`src/rtl/systolic_pkg.sv`:
```
// Shared types and defaults for the systolic tile datapath.
// Holds the sequencer state enum and array/buffer geometry defaults.
package systolic_pkg;

  localparam int SYS_COLS   = 4;
  localparam int SYS_ROWS   = 4;
  localparam int SYS_DEPTH  = 64;
  localparam int SYS_PTR_W  = 6;
  localparam int DATA_WIDTH = 16;

  typedef enum logic [2:0] {
    IDLE,
    LOAD,
    STREAM,
    DRAIN,
    DONE
  } seq_state_t;

endpackage

```
`src/rtl/skew_addr_gen.sv`:
```
// Per-column diagonal skew: column c streams words 0..K-1 at t=c..c+K-1.
// In: active, t, k. Out: col_en[COLS], addr[COLS*PTR_W] (0 when disabled).
module skew_addr_gen #(
  parameter int COLS  = 4,
  parameter int PTR_W = 6
) (
  input  logic                    active,
  input  logic [PTR_W:0]          t,
  input  logic [PTR_W:0]          k,
  output logic [COLS-1:0]         col_en,
  output logic [COLS*PTR_W-1:0]   addr
);

  for (genvar c = 0; c < COLS; c++) begin : g_col
    localparam logic [PTR_W+1:0] C = (PTR_W + 2)'(c);
    logic [PTR_W+1:0] tw;
    logic [PTR_W+1:0] kw;
    logic             en;

    // One extra bit so c+K never wraps at K=DEPTH.
    assign tw = {1'b0, t};
    assign kw = {1'b0, k};
    assign en = active && (tw >= C) && (tw < C + kw);

    assign col_en[c] = en;
    assign addr[c*PTR_W +: PTR_W] =
      en ? (t[PTR_W-1:0] - C[PTR_W-1:0]) : '0;
  end

endmodule

```
`src/rtl/systolic_tile_sequencer.sv`:
```
// Command-driven tile sequencer: load K beats, skewed stream, drain, done.
// In: clk, rst_n, start, k_len, abort, ld_data_valid. Out: ld_*, stream_*, acc_clear, busy, done.
module systolic_tile_sequencer
  import systolic_pkg::*;
#(
  parameter int COLS         = SYS_COLS,
  parameter int ROWS         = SYS_ROWS,
  parameter int DEPTH        = SYS_DEPTH,
  parameter int PTR_W        = SYS_PTR_W,
  parameter int DRAIN_CYCLES = ROWS + COLS - 1
) (
  input  logic                  clk,
  input  logic                  rst_n,
  input  logic                  start,
  input  logic [PTR_W:0]        k_len,
  input  logic                  abort,
  input  logic                  ld_data_valid,
  output logic                  ld_we,
  output logic [PTR_W-1:0]      ld_addr,
  output logic [COLS-1:0]       stream_col_en,
  output logic [COLS*PTR_W-1:0] stream_addr,
  output logic                  acc_clear,
  output logic                  busy,
  output logic                  done
);

  localparam int CW = PTR_W + 1;
  typedef logic [CW-1:0] cnt_t;

  localparam cnt_t DEPTH_C = cnt_t'(DEPTH);
  localparam cnt_t LAST_DR = cnt_t'(DRAIN_CYCLES - 1);

  seq_state_t state, state_nx;
  cnt_t       k_q, k_nx;
  cnt_t       cnt_q, cnt_nx;
  logic [CW:0] t_end;
  logic        t_last;
  logic        streaming;

  // Stream runs t = 0 .. K+COLS-2.
  assign t_end  = {1'b0, k_q} + (CW + 1)'(COLS - 1);
  assign t_last = ({1'b0, cnt_q} + 1'b1) == t_end;

  always_ff @(posedge clk or negedge rst_n) begin
    if (!rst_n) begin
      state <= IDLE;
      k_q   <= '0;
      cnt_q <= '0;
    end else begin
      state <= state_nx;
      k_q   <= k_nx;
      cnt_q <= cnt_nx;
    end
  end

  always_comb begin
    state_nx = state;
    k_nx     = k_q;
    cnt_nx   = cnt_q;
    if (abort) begin
      state_nx = IDLE;
      k_nx     = '0;
      cnt_nx   = '0;
    end else begin
      unique case (state)
        IDLE: begin
          if (start) begin
            k_nx     = (k_len > DEPTH_C) ? DEPTH_C : k_len;
            cnt_nx   = '0;
            state_nx = (k_len == '0) ? DONE : LOAD;
          end
        end
        LOAD: begin
          if (ld_data_valid) begin
            if ((cnt_q + 1'b1) == k_q) begin
              cnt_nx   = '0;
              state_nx = STREAM;
            end else begin
              cnt_nx = cnt_q + 1'b1;
            end
          end
        end
        STREAM: begin
          if (t_last) begin
            cnt_nx   = '0;
            state_nx = (DRAIN_CYCLES == 0) ? DONE : DRAIN;
          end else begin
            cnt_nx = cnt_q + 1'b1;
          end
        end
        DRAIN: begin
          if (cnt_q == LAST_DR) begin
            cnt_nx   = '0;
            state_nx = DONE;
          end else begin
            cnt_nx = cnt_q + 1'b1;
          end
        end
        DONE: begin
          k_nx     = '0;
          state_nx = IDLE;
        end
        default: state_nx = IDLE;
      endcase
    end
  end

  always_comb begin
    ld_we     = 1'b0;
    ld_addr   = '0;
    acc_clear = 1'b0;
    streaming = 1'b0;
    busy      = (state != IDLE);
    done      = (state == DONE);
    unique case (state)
      LOAD: begin
        ld_we   = ld_data_valid;
        ld_addr = cnt_q[PTR_W-1:0];
      end
      STREAM: begin
        streaming = 1'b1;
        acc_clear = (cnt_q == '0);
      end
      default: ;
    endcase
  end

  skew_addr_gen #(
    .COLS  (COLS),
    .PTR_W (PTR_W)
  ) u_skew (
    .active (streaming),
    .t      (cnt_q),
    .k      (k_q),
    .col_en (stream_col_en),
    .addr   (stream_addr)
  );

endmodule

```
`config.mk`:
```
export PLATFORM = ihp-sg13g2
export DESIGN_NAME = systolic_tile_sequencer
export DESIGN_NICKNAME = d
export VERILOG_FILES = /design/src/rtl/systolic_pkg.sv /design/src/rtl/skew_addr_gen.sv /design/src/rtl/systolic_tile_sequencer.sv
export SDC_FILE = /design/constraint.sdc
export NUM_CORES = 1
export LEC_CHECK = 0
export BUFFER_PORTS_ARGS = -buffer_cell sg13g2_buf_2
export CAP_MARGIN = 10
export CORE_AREA = 20 20 104 107
export DETAILED_ROUTE_END_ITERATION = 12
export DIE_AREA = 0 0 124 127
export GPL_ROUTABILITY_DRIVEN = 0
export GPL_TIMING_DRIVEN = 0
export HOLD_SLACK_MARGIN = 0.15
export PLACE_DENSITY_LB_ADDON = 0.12
export SLEW_MARGIN = 20
export SYNTH_ARGS = -nofsm -noshare
export SYNTH_HDL_FRONTEND = slang
export SYNTH_SLANG_ARGS = --single-unit
```
`constraint.sdc`:
```
create_clock -name clk -period 2.9 [get_ports clk]
set_clock_uncertainty 0.05 [all_clocks]
set_input_delay 0.145 -clock clk [delete_from_list [all_inputs] [get_ports clk]]
set_output_delay 0.145 -clock clk [all_outputs]
set_load 0.02 [all_outputs]
```
* Word-level counts from Yosys, hierarchy flattened
Cells that the tools add are included.
Word-level totals: flip-flop bits (word level) 17, bits in latches 0, bits in writable memories 0, ROM bits 0, memories kept 0
Cells by class: $add $sub $neg 8, $mul 0, div/mod/pow operators 0, $lt $le $gt $ge 8, equal/unequal tests 12, shift-type cells 0, multiplexer cells 27, bitwise operators 0, reduce and logical (&&, ||, !) cells 16
Operator list (number):
- 7-bit 2-to-1 mux | 9
- 6-bit 2-to-1 mux | 5
- 7-bit one-hot mux with 4 select lines | 1
- 7-bit by 8-bit less-than comparator with 1-bit output | 3
- 3-bit 2-to-1 mux | 7
- 2-bit by 7-bit adder with 8-bit output (first input constant) | 2
- 3-bit inequality test (second input constant) | 5
- 7-bit by 2-bit greater-or-equal comparator with 1-bit output (second input constant) | 2
- 7-bit zero test | 2
- 7-bit one-hot mux with 2 select lines | 1
- 3-bit one-hot mux with 4 select lines | 1
- 6-bit by 2-bit subtractor with 6-bit output (second input constant) | 2
- 1-bit by 7-bit adder with 8-bit output (first input constant) | 1
- 7-bit by 1-bit adder with 8-bit output (second input constant) | 1
- 8-bit == test | 1
- 7-bit by 1-bit adder with 7-bit output (second input constant) | 1
- 7-bit by 3-bit == test with 1-bit output (second input constant) | 1
- 7-bit == test | 1
- 7-bit by 1-bit greater-or-equal comparator with 1-bit output (second input constant) | 1
- 7-bit greater-than comparator (second input constant) | 1
- 1-bit logical AND | 7
- 7-bit less-than comparator | 1
- 3-bit by 2-bit == test with 1-bit output (second input constant) | 2
- 3-bit nonzero test | 2
- other kinds (9) | 11

* Longest topological paths before layout
Gate-level depths: netlist of the first run.
depth in word-level cells 6, depth in mapped cells 12, depth with buffers taken out 8

* By module
Synthesis of the first run repeated with hierarchy kept, for this count alone.
Unflattened totals: cell total of the unflattened synthesis 417, area, all modules 4657.1 um2
By module, submodules not included:
- systolic_tile_sequencer | instances 1, cells an instance 204, area an instance 2650.5 um2
- skew_addr_gen | instances 1, cells an instance 213, area an instance 2006.6 um2

* Worst setup path before layout of the first run
No wires, ideal clock.
path kind register -> register, start register cnt_q[0], end register state[0], arrival 1.434 ns, required time 2.732 ns, slack 1.298 ns, stages on the path, launching flop included 10, buffers on the path 1, period minus slack after synthesis 1.602 ns, cells stage by stage dfrbpq_1 buf_8 and4_2 nand3_1 xnor2_1 a221oi_1 or2_1 nor4_2 a21o_1 and3_1
On the way: cells in the longest elaborated chain, start to end 4
RTL lines:
- from (decl) | RTL line systolic_tile_sequencer.sv:35 | cnt_t cnt_q, cnt_nx;
- from (signal assigned) | RTL line systolic_tile_sequencer.sv:52 | cnt_q <= cnt_nx;
- 7-bit by 1-bit adder with 8-bit output / 7-bit by 1-bit adder with 7-bit output (equally long branches) | RTL line systolic_tile_sequencer.sv:42, systolic_tile_sequencer.sv:75
- 8-bit == test / 7-bit == test (equally long branches) | RTL line systolic_tile_sequencer.sv:42, systolic_tile_sequencer.sv:75
- 3-bit inequality test (no line)
- 5-bit AND reduction (no line) *
- to (signal assigned) | RTL line systolic_tile_sequencer.sv:50 | state <= state_nx;
- to (decl) | RTL line systolic_tile_sequencer.sv:33 | seq_state_t state, state_nx;
Every way passes the cells marked *; elsewhere a longest branch is shown, timed or not. A chain may end at the register's enable or synchronous reset.

* Final worst setup path of the first run
start register cnt_q[2], end output port stream_col_en[0]
On the way: cells in the longest elaborated chain, start to end 2
RTL lines:
- 7-bit less-than comparator | RTL line skew_addr_gen.sv:23 | assign en = active && (tw >= C) && (tw < C + kw);
- 1-bit logical AND | RTL line skew_addr_gen.sv:23
- to (decl) | RTL line systolic_tile_sequencer.sv:20 | output logic [COLS-1:0] stream_col_en,
No other way between the ends.

==> key figures, run 1 <==
CTS
  – Clock buffer count from CTS: 5
  – Clock root buffer: buf_4
  – Cts repair resizes: 0
  – Clk sink count: 17
  – Worst skew pair latency: about 0.18 ns
  – Max Buffers Root-to-Sink: 2
  – CTS tree: built
  – Worst-path clk slew: approximately 0.04 ns
  – H-tree depth: 2

Critical path
  – Setup crit end kind: output pin
  – Worst Path Max Fanout: 8
  – Crit-path cells: buf_8 > buf_1 > buf_1 > inv_1 > nand2_1 > nand3_1 > a221oi_1 > o21ai_1 > a21oi_1 > o21ai_1 > and2_1 > buf_1 > buf_2
  – CP max stage cell: buf_1
  – CP max stage delay: 0.22 ns
  – CP most frequent cell: buf_1
  – Flop-to-flop setup slack: between 0.8 and 0.9 ns
  – Setup Crit Path Kind: reg -> out
  – Req. time, crit path: about 2.7 ns
  – Setup crit start kind: register
  – Arrival time at the worst endpoint: a little over 2 ns

Synth
  – Synth Instances: roughly 360
  – Sequential area share after synthesis: about a fifth
  – Synthesized area: 4090 um^2
  – Yosys warnings: 1
  – Register bit total from synthesis: 17
  – Netlist cell types: 30
  – Average size of a mapped cell: approximately 11 um^2
  – Post-Syn Nets: 368

Job
  – Max Cap Viol: 0

Die
  – I/O Pins: 50
  – Die W: roughly 120 um
  – Tap cell instance count: 0
  – Starting Density: 58.9%
  – Die Area: roughly 16000 um^2
  – # rows: 22
  – Die Y: 127 um
  – Core ar.: around 7000 um^2

STA
  – RSZ-0062 raised after global routing: no
  – Period Utilization, post-route: 76.7%
  – Total negative setup slack: 0 ns
  – Fin. Hold Viols: 0
  – Highest Clock Rate: ~450 MHz
  – Slew Limit Headroom: approximately four fifths
  – Worst Setup Slack, final: a little under 0.7 ns
  – Worst slew pin tran: around 0.49 ns
  – Clock period minus worst slack: 2.22 ns
  – Fin. max-slew vios: 0
  – Max-fanout violation count: 0
  – Final Setup Violations: 0
  – Worst hold margin: 0.174 ns

Finish
  – Final Non-Filler Cells: ~450
  – # diodes: 0
  – Layout Nets: 457
  – Filler cells: approximately 370
  – Final core occ: a little under three quarters
  – Most frequent cells in the layout: buf_2, buf_1, nor2_1
  – Commonest non-fill, non-tap cell in the layout: buf_2
  – Final instance area: roughly 5000 um^2
  – Area grow syn2layout: 21.1%
  – Layout cell share with drive strength beyond 1: between 10% and 20%

Global route
  – Global-route usage over all layers: roughly a tenth
  – First-pass GRT wire length: about 17 mm
  – Initial antenna violation count: 0
  – GR Overflow Total: 0
  – Largest net degree at the start of global routing: 9
  – Number of global-route vias before repair: 2748

Power
  – Cell Int Power: 0.607 mW
  – Post-layout power: approximately 0.95 mW
  – Switching portion of total power: 35.8%
  – Psw: roughly 0.34 mW
  – Reg power frac: between 30% and 40%
  – VDD IR max: 4.30 mV
  – Lkg Pwr: 152 nW
  – Pwr dens: roughly 190 nW/um^2
  – Combinational fraction of design power: ~48%
  – Clk pwr share: between 10 and 15%

Drt
  – Final WL: around 11 mm
  – Initial DRC Count: between 200 and 250
  – WL per Instance: roughly 24 um
  – TritonRoute pass-1 iters: 4
  – DRC: 0
  – ANT nets after route: 0
  – Via density: between 6 and 7
  – Via count: 2799

Run status
  – Outcome: finished, final reports clean

Placed design
  – Placement Cell Area: ~4700 um^2
  – DP HPWL: 8.57 mm
  – Placed cell count: ~430
  – Place WS: just under 0.9 ns
  – Port bufs: slightly below 50

Min path
  – Worst min-delay path category: in -> reg
-- worst paths after layout --
path	startpoint	end	depth (start not counted)
setup / recovery	cnt_q[2]	stream_col_en[0]	13
hold / removal	ld_data_valid	state[1]	4
setup reg to reg	cnt_q[0]	state[0]	10
hold reg to reg	k_q[6]	k_q[6]	2
max in group asynchronous	rst_n	cnt_q[0]	4
min in group asynchronous	rst_n	cnt_q[5]	2
-- sequential cells by signal, indices dropped and copies added, names as in the netlist --
signal  count
cnt_q       7
k_q         7
state       3
-- what timing repair did --
| item | 4_1_cts | 5_1_grt |
|---|---|---|
| endpoints found under the hold margin | 12 | 0 |
| setup buffers | 0 | 0 |
| hold buffers | 10 | 0 |
-- power by group through the flow --
| stage | sequential [mW] | combinational [mW] | clock, mW |
|---|---|---|---|
| after floorplan | 0.367 | 0.320 | 0 |
| after detailed placement | 0.371 | 0.437 | 0 |
| final | 0.367 | 0.457 | 0.122 |
| after CTS | 0.367 | 0.451 | 0.125 |
| after global routing | 0.369 | 0.498 | 0.135 |
| after global placement | 0.370 | 0.412 | 0 |
-- logic make-up after synthesis --
group,after synthesis,share of synthesized area [%]
and+or+nand+nor,182,39.5
xor gates and xnor gates,23,8.16
buffers and inverters,51,10.2
muxes,5,2.22
AOI/OAI and AO/OA,78,19.5
DFF,17,20.4
-- cells in the mapped netlist --
master	instances	share of area [%]
nor2_1	38	6.7
nand2_1	30	5.3
o21ai_1	29	6.4
and2_1	27	6.0
a21oi_1	23	5.1
inv_1	20	2.7
xnor2_1	19	6.7
buf_1	18	3.2
dfrbpq_1	17	20
nor2b_1	15	3.3
nor3_1	13	2.9
nand2b_1	12	2.7
a22oi_1	10	2.7
nand3_1	10	2.2
nor4_1	10	2.7
a221oi_1	9	3.2
and3_1	8	2.5
or2_1	8	1.8
a21o_1	7	2.2
buf_2	7	1.6
mux2_1	5	2.2
nand4_1	5	1.3
xor2_1	4	1.4
buf_4	3	1.1
buf_8	3	1.7
nand3b_1	2	0.62
and4_2	1	0.40
nor2_2	1	0.27
nor4_2	1	0.53
or3_1	1	0.31
-- layer usage --
| metal | routed length (um) | track usage (%) |
|---|---|---|
| Metal5 | 10 | 0 |
| Metal4 | 787 | 0.244 |
| Metal3 | 4500 | 14.0 |
| Metal2 | 5290 | 25.0 |
-- area by class of cell --
cell class	instances	area [um^2]	share of cell area [%]
Buffer	31	308	6.22
Clock buffer	5	72.6	1.46
Clock inverter	3	16.3	0.330
Inverter	20	109	2.20
Multi-Input combinational cell	288	2840	57.3
Sequential cell	17	833	16.8
Timing Repair Buffer	82	775	15.6
-- critical path: cells and delay by family, from the launching register on --
| family | cells | cell delay, ns |
|---|---|---|
| compound gates | 4 | 0.59 |
| buf+inv | 6 | 0.77 |
| flops | 1 | 0.19 |
| simple gates | 3 | 0.27 |
Power figures use the tool's default switching activity.
==> inputs of run 2 (changes only) <==
--- a/config.mk
+++ b/config.mk
@@ -7,9 +7,9 @@
 export LEC_CHECK = 0
 export BUFFER_PORTS_ARGS = -buffer_cell sg13g2_buf_2
 export CAP_MARGIN = 10
-export CORE_AREA = 20 20 104 107
+export CORE_AREA = 20 20 105 108
 export DETAILED_ROUTE_END_ITERATION = 12
-export DIE_AREA = 0 0 124 127
+export DIE_AREA = 0 0 125 128
 export GPL_ROUTABILITY_DRIVEN = 0
 export GPL_TIMING_DRIVEN = 0
 export HOLD_SLACK_MARGIN = 0.15
==> constraint.sdc (replaced) <==
create_clock -name clk -period 2.2 [get_ports clk]
set_clock_uncertainty 0.05 [all_clocks]
set_input_delay 0.11 -clock clk [delete_from_list [all_inputs] [get_ports clk]]
set_output_delay 0.11 -clock clk [all_outputs]
set_load 0.02 [all_outputs]
==> run 2 against run 1 <==
Against the previous run: clock-buffer cell count unchanged; wire length increased by 1.2%; total power increased by 32%; design area increased by 1.1%; critical path type unchanged.
==> key figures, run 2 (same netlist as run 1, synthesis figures left out) <==
STA
  – RSZ-0062 raised after global routing: no (unchanged)
  – Fin. Hold Viols: 0 (unchanged)
  – Worst slew pin tran: 0.494 ns (was 0.493 ns)
  – Total negative setup slack: 0 ns (unchanged)
  – Slew Limit Headroom: 80.3% (about the same)
  – Worst Setup Slack, final: 0.141 ns (was 0.676 ns)
  – Period Utilization, post-route: 93.6%
  – Highest Clock Rate: approximately 500 MHz
  – Worst hold margin: 0.175 ns (was 0.174 ns)
  – Max-fanout violation count: 0 (unchanged)
  – Fin. max-slew vios: 0 (unchanged)
  – Clock period minus worst slack: 2.06 ns
  – Final Setup Violations: 0 (unchanged)

Critical path
  – Crit path depth: 12 (was 13)
  – Setup crit start kind: register (unchanged)
  – Req. time, crit path: 2.04 ns (was 2.71 ns)
  – CP max stage delay: 0.19 ns (was 0.22 ns)
  – Setup Crit Path Kind: reg -> out (unchanged)
  – CP max stage cell: dfrbpq_1 (was buf_1)
  – Arrival time at the worst endpoint: 1.90 ns (was 2.03 ns)
  – Setup crit end kind: output pin (unchanged)
  – Crit-path cells: buf_2 > buf_1 > nand3_1 > xnor2_1 > a22oi_1 > o21ai_1 > o21ai_1 > nand4_1 > a221oi_1 > buf_2 > and2_1 > buf_2 (was buf_8 > buf_1 > buf_1 > inv_1 > nand2_1 > nand3_1 > a221oi_1 > o21ai_1 > a21oi_1 > o21ai_1 > and2_1 > buf_1 > buf_2)
  – Worst Path Max Fanout: 8 (unchanged)
  – CP most frequent cell: buf_2 (was buf_1)
  – Worst path top cell family by delay: buffers and inverters (unchanged)
  – Reg2reg path depth: 11 (was 10)
  – CP bufs+invs: 4 (was 6)

Min path
  – Worst min-delay path category: in -> reg (unchanged)
  – Hold depth: 4 (unchanged)

Finish
  – Filler cells: 379 (was 371)
  – Layout cell share with drive strength beyond 1: 17.8% (was 15.7%)
  – Commonest non-fill, non-tap cell in the layout: buf_2 (unchanged)
  – Area grow syn2layout: 22.5% (was 21.1%)
  – Final Non-Filler Cells: 449 (was 446)
  – Most frequent cells in the layout: buf_2, nor2_1, buf_1 (was buf_2, buf_1, nor2_1)
  – Final instance area: 5010 um^2 (was 4960 um^2)
  – Final core occ: 71.3% (about the same)
  – # diodes: 0 (unchanged)
  – Top flop regs: cnt_q (7), k_q (7), state (3) (unchanged)
  – Layout Nets: 460 (was 457)

CTS
  – Clock root buffer: buf_4 (unchanged)
  – H-tree depth: 2 (unchanged)
  – Worst-path clk slew: 0.04 ns (about the same)
  – Max Buffers Root-to-Sink: 2 (unchanged)
  – Worst skew pair latency: 0.19 ns (was 0.18 ns)
  – Clk sink count: 17 (unchanged)
  – CTS tree: built (unchanged)
  – Clock buffer count from CTS: 5 (unchanged)

Placed design
  – Placed cell count: 428 (unchanged)
  – Place WS: 0.212 ns (was 0.866 ns)
  – DP HPWL: 8.66 mm (was 8.57 mm)
  – Placement Cell Area: 4700 um^2 (unchanged)
  – Port bufs: 49 (unchanged)

Power
  – Lkg Pwr: 152 nW (about the same)
  – VDD IR max: 4.02 mV (was 4.30 mV)
  – Switching portion of total power: 35.4% (was 35.8%)
  – Reg power frac: 38.7% (was 38.8%)
  – Cell Int Power: 0.810 mW (was 0.607 mW)
  – Pwr dens: 250 nW/um^2 (was 191 nW/um^2)
  – Post-layout power: 1.25 mW (was 0.946 mW)
  – Psw: 0.443 mW (was 0.339 mW)
  – Clk pwr share: 12.8% (was 12.9%)
  – Combinational fraction of design power: 48.5% (was 48.3%)

Die
  – # rows: 22 (unchanged)
  – Die W: 125 um (was 124 um)
  – Tap cell instance count: 0 (unchanged)
  – Starting Density: 58.2% (was 58.9%)
  – I/O Pins: 50 (unchanged)
  – Core ar.: 7030 um^2 (was 6950 um^2)
  – Die Y: 128 um (was 127 um)
  – Die Area: 16000 um^2 (was 15700 um^2)

Drt
  – Via count: 2739 (was 2799)
  – TritonRoute pass-1 iters: 4 (unchanged)
  – DRC: 0 (unchanged)
  – Final WL: 10.7 mm (was 10.6 mm)
  – WL per Instance: 23.9 um (was 23.7 um)
  – Via density: 6.10 (was 6.28)
  – Initial DRC Count: 167 (was 212)
  – ANT nets after route: 0 (unchanged)

Run status
  – Outcome: finished, final reports clean (unchanged)

Global route
  – GR Overflow Total: 0 (unchanged)
  – Initial antenna violation count: 0 (unchanged)
  – Global-route usage over all layers: 9.18% (was 9.39%)
  – Largest net degree at the start of global routing: 9 (unchanged)
  – Number of global-route vias before repair: 2624 (was 2748)
  – First-pass GRT wire length: 16.7 mm (was 17.0 mm)

Job
  – Max Cap Viol: 0 (unchanged)
## run 2: cell types whose count changed in the layout (fill, tap and decap cells not counted), sizes merged
cell and delta:
buf +2, dlygate4sd3 +1
## run 2: cell type report
| cell class | instances | area (um^2) | share of cell area (%) |
|---|---|---|---|
| Multi-Input combinational cell | 288 | 2840 | 56.8 |
| Sequential cell | 17 | 833 | 16.6 |
| Timing Repair Buffer | 85 | 820 | 16.4 |
| Buffer | 31 | 310 | 6.19 |
| Inverter | 20 | 114 | 2.28 |
| Clock buffer | 5 | 72.6 | 1.45 |
| Clock inverter | 3 | 16.3 | 0.326 |
## run 2: metal layers
layer,GRT usage (%),vias to the layer above,wire (um)
Metal5,0,-,0
Metal3,13.9,92,4650
Metal4,0,0,758
Metal2,24.2,1236,5300
Metal1,-,1411,-
## run 2: tightest hold or removal path: stages
cell     delay, ns
buf_2         0.07
o21ai_1       0.09
nand2_1       0.05
a21oi_1       0.05
## run 2: power groups by stage
stage                     logic (mW)  clock network (mW)  registers, mW
after floorplan                0.422                   0          0.484
after global placement         0.542                   0          0.488
after detailed placement       0.574                   0          0.489
after CTS                      0.590               0.162          0.484
after global routing           0.666               0.176          0.488
final                          0.607               0.161          0.484
## run 2: timing repair
action,4_1_cts,5_1_grt
setup endpoints to repair,0,22
hold endpoints to repair,13,0
resized for setup,0,10
setup buffers,0,2
hold buffers,11,0
## run 2: path summary, 6_finish.rpt
| path | end | start | slack [ns] |
|---|---|---|---|
| max | stream_addr[14] | k_q[2] | 0.14 |
| min | k_q[6] | start | 0.17 |
| max reg2reg | state[0] | k_q[1] | 0.21 |
| min reg2reg | k_q[6] | k_q[6] | 0.32 |
| max in group asynchronous | cnt_q[5] | rst_n | 1.39 |
| min in group asynchronous | state[2] | rst_n | 0.42 |
==> inputs of run 3 (changes only) <==
==> constraint.sdc (replaced) <==
create_clock -name clk -period 2.2 [get_ports clk]
set_clock_uncertainty 0.05 [all_clocks]
set_input_delay 0.22 -clock clk [delete_from_list [all_inputs] [get_ports clk]]
set_output_delay 0.22 -clock clk [all_outputs]
set_load 0.02 [all_outputs]
==> run 3 against run 2 <==
Against the previous run: clock-buffer cell count is the same; critical endpoint unchanged; largest power group unchanged; worst setup slack lost 0.025 ns; die area unchanged; sequential share of layout area rose by 0.34 points.
==> key figures, run 3 (same netlist as run 1, synthesis figures left out) <==
Run status
  – Outcome: finished, final reports clean (unchanged)

CTS
  – Clock buffer count from CTS: 5 (unchanged)
  – Worst-path clk slew: 0.04 ns (about the same)
  – Post-CTS Hold Fix Bufs: 0 (was 11)
  – Worst skew pair latency: 0.19 ns (about the same)
  – CTS tree: built (unchanged)
  – Clk sink count: 17 (unchanged)
  – H-tree depth: 2 (unchanged)
  – Clock root buffer: buf_4 (unchanged)
  – Max Buffers Root-to-Sink: 2 (unchanged)

STA
  – Highest Clock Rate: 480 MHz (was 486 MHz)
  – Period Utilization, post-route: 94.7% (was 93.6%)
  – Fin. max-slew vios: 0 (unchanged)
  – Clock period minus worst slack: 2.08 ns (was 2.06 ns)
  – Fin. Hold Viols: 0 (unchanged)
  – Slew Limit Headroom: 79.5% (was 80.3%)
  – Worst slew pin tran: 0.515 ns (was 0.494 ns)
  – Max-fanout violation count: 0 (unchanged)
  – Final Setup Violations: 0 (unchanged)

Power
  – Clk pwr share: 12.9% (was 12.8%)
  – Lkg Pwr: 155 nW (was 152 nW)
  – Reg power frac: 38.9% (was 38.7%)
  – Switching portion of total power: 35.6% (was 35.4%)
  – Pwr dens: 254 nW/um^2 (was 250 nW/um^2)
  – Combinational fraction of design power: 48.3% (was 48.5%)
  – Cell Int Power: 0.806 mW (was 0.810 mW)
  – VDD IR max: 3.89 mV (was 4.02 mV)
  – Psw: 0.446 mW (was 0.443 mW)

Drt
  – DRC: 0 (unchanged)
  – Via count: 2750 (was 2739)
  – Final WL: 10.6 mm (was 10.7 mm)
  – WL per Instance: 24.1 um (was 23.9 um)
  – Initial DRC Count: 179 (was 167)
  – Via density: 6.26 (was 6.10)
  – TritonRoute pass-1 iters: 4 (unchanged)
  – ANT nets after route: 0 (unchanged)

Critical path
  – Setup Crit Path Kind: reg -> out (unchanged)
  – Flop-to-flop setup slack: 0.23 ns (was 0.21 ns)
  – RR Endpoint: state[0] (unchanged)
  – Req. time, crit path: 1.93 ns (was 2.04 ns)
  – Reg2reg path depth: 10 (was 11)
  – Critical Path Sink: stream_addr[14] (unchanged)
  – Worst R2R Start: k_q[0] (was k_q[1])
  – Worst setup startpoint: k_q[3] (was k_q[2])
  – Worst Path Max Fanout: 8 (unchanged)
  – Setup crit start kind: register (unchanged)
  – Setup crit end kind: output pin (unchanged)
  – Arrival time at the worst endpoint: 1.81 ns (was 1.90 ns)

Finish
  – Final Non-Filler Cells: 439 (was 449)
  – Final instance area: 4920 um^2 (was 5010 um^2)
  – # diodes: 0 (unchanged)
  – Area grow syn2layout: 20.3% (was 22.5%)
  – Most frequent cells in the layout: buf_2, nor2_1, buf_1 (unchanged)
  – Commonest non-fill, non-tap cell in the layout: buf_2 (unchanged)
  – Reg area: 835 um^2 (was 833 um^2)
  – Filler cells: 399 (was 379)
  – Top flop regs: cnt_q (7), k_q (7), state (3) (unchanged)
  – Layout cell share with drive strength beyond 1: 20.0% (was 17.8%)
  – Multi-input gate area: 2860 um^2 (was 2840 um^2)
  – Layout Nets: 450 (was 460)

Placed design
  – Placement Cell Area: 4700 um^2 (unchanged)
  – Port bufs: 49 (unchanged)
  – Placed cell count: 428 (unchanged)
  – DP HPWL: 8.66 mm (unchanged)

Die
  – I/O Pins: 50 (unchanged)
  – Starting Density: 58.2% (unchanged)
  – Die W: 125 um (unchanged)
  – Die Area: 16000 um^2 (unchanged)
  – Tap cell instance count: 0 (unchanged)
  – # rows: 22 (unchanged)
  – Core ar.: 7030 um^2 (unchanged)
  – Die Y: 128 um (unchanged)

Global route
  – Largest net degree at the start of global routing: 9 (unchanged)
  – Initial antenna violation count: 0 (unchanged)
  – Number of global-route vias before repair: 2574 (was 2624)
  – Global-route usage over all layers: 9.04% (was 9.18%)
  – First-pass GRT wire length: 16.4 mm (was 16.7 mm)
  – GR Overflow Total: 0 (unchanged)

Job
  – Max Cap Viol: 0 (unchanged)

Min path
  – Worst min-delay path category: in -> async (was in -> reg)
run 3: timing repair:
item | 4_1_cts | 5_1_grt
endpoints found under the setup margin | 15 | 28
pin swaps | 0 | 9
setup buffers | 0 | 4
gates resized for setup | 6 | 21
run 3: how the worst min path moves through the flow:
stage | start | endpoint | slack, ns | depth (start not counted)
finish | rst_n | state[2] | 0.16 | 1
global route | rst_n | state[2] | 0.15 | 1
CTS | rst_n | state[2] | 0.16 | 1
detailed placement | k_q[6] | k_q[6] | 0.30 | 2
global placement | k_q[6] | k_q[6] | 0.30 | 2
floorplan | k_q[6] | k_q[6] | 0.26 | 2
run 3: worst max-delay path, stage by stage, from the launching register on:
cell,delay (ns)
dfrbpq_1,0.18
buf_4,0.09
buf_2,0.13
nand3_1,0.15
xnor2_1,0.13
a22oi_1,0.09
o21ai_1,0.11
o21ai_1,0.12
nand4_1,0.11
a221oi_1,0.16
buf_2,0.15
and2_1,0.11
buf_2,0.10
run 3: routing by layer:
metal / GRT usage [%] / wire, um / vias to the layer above
Metal2: 23.5 / 5240 / 1225
Metal1: - / - / 1387
Metal3: 14.0 / 4660 / 134
Metal4: 0 / 659 / 4
Metal5: 0 / 25 / -
run 3: power groups by stage:
stage / logic [mW] / registers, mW / clock network, mW
after floorplan: 0.422 / 0.484 / 0
after global placement: 0.542 / 0.488 / 0
after detailed placement: 0.574 / 0.489 / 0
after CTS: 0.578 / 0.484 / 0.162
after global routing: 0.660 / 0.490 / 0.176
final: 0.605 / 0.487 / 0.161
run 3: per-stage QoR:
step	power (mW)	setup TNS, ns	util [%]	hold slack (ns)	worst slack, ns
after floorplan	0.906	0	-	0.265	0.576
after global placement	1.03	0	64.6	0.295	0.204
after detailed placement	1.06	0	66.9	0.302	0.117
after CTS	1.22	0	68.4	0.159	0.0101
after global routing	1.33	-0.0126	70.1	0.152	-0.00685
final	1.25	0	70.1	0.164	0.116
run 3: cell type report:
type | count | share of cell area (%)
multi-input combinational | 288 | 58.0
sequential | 17 | 17.0
timing repair buffer | 76 | 14.7
buffer | 30 | 6.12
inverter | 20 | 2.40
clock buffer | 5 | 1.47
clock inverter | 3 | 0.332
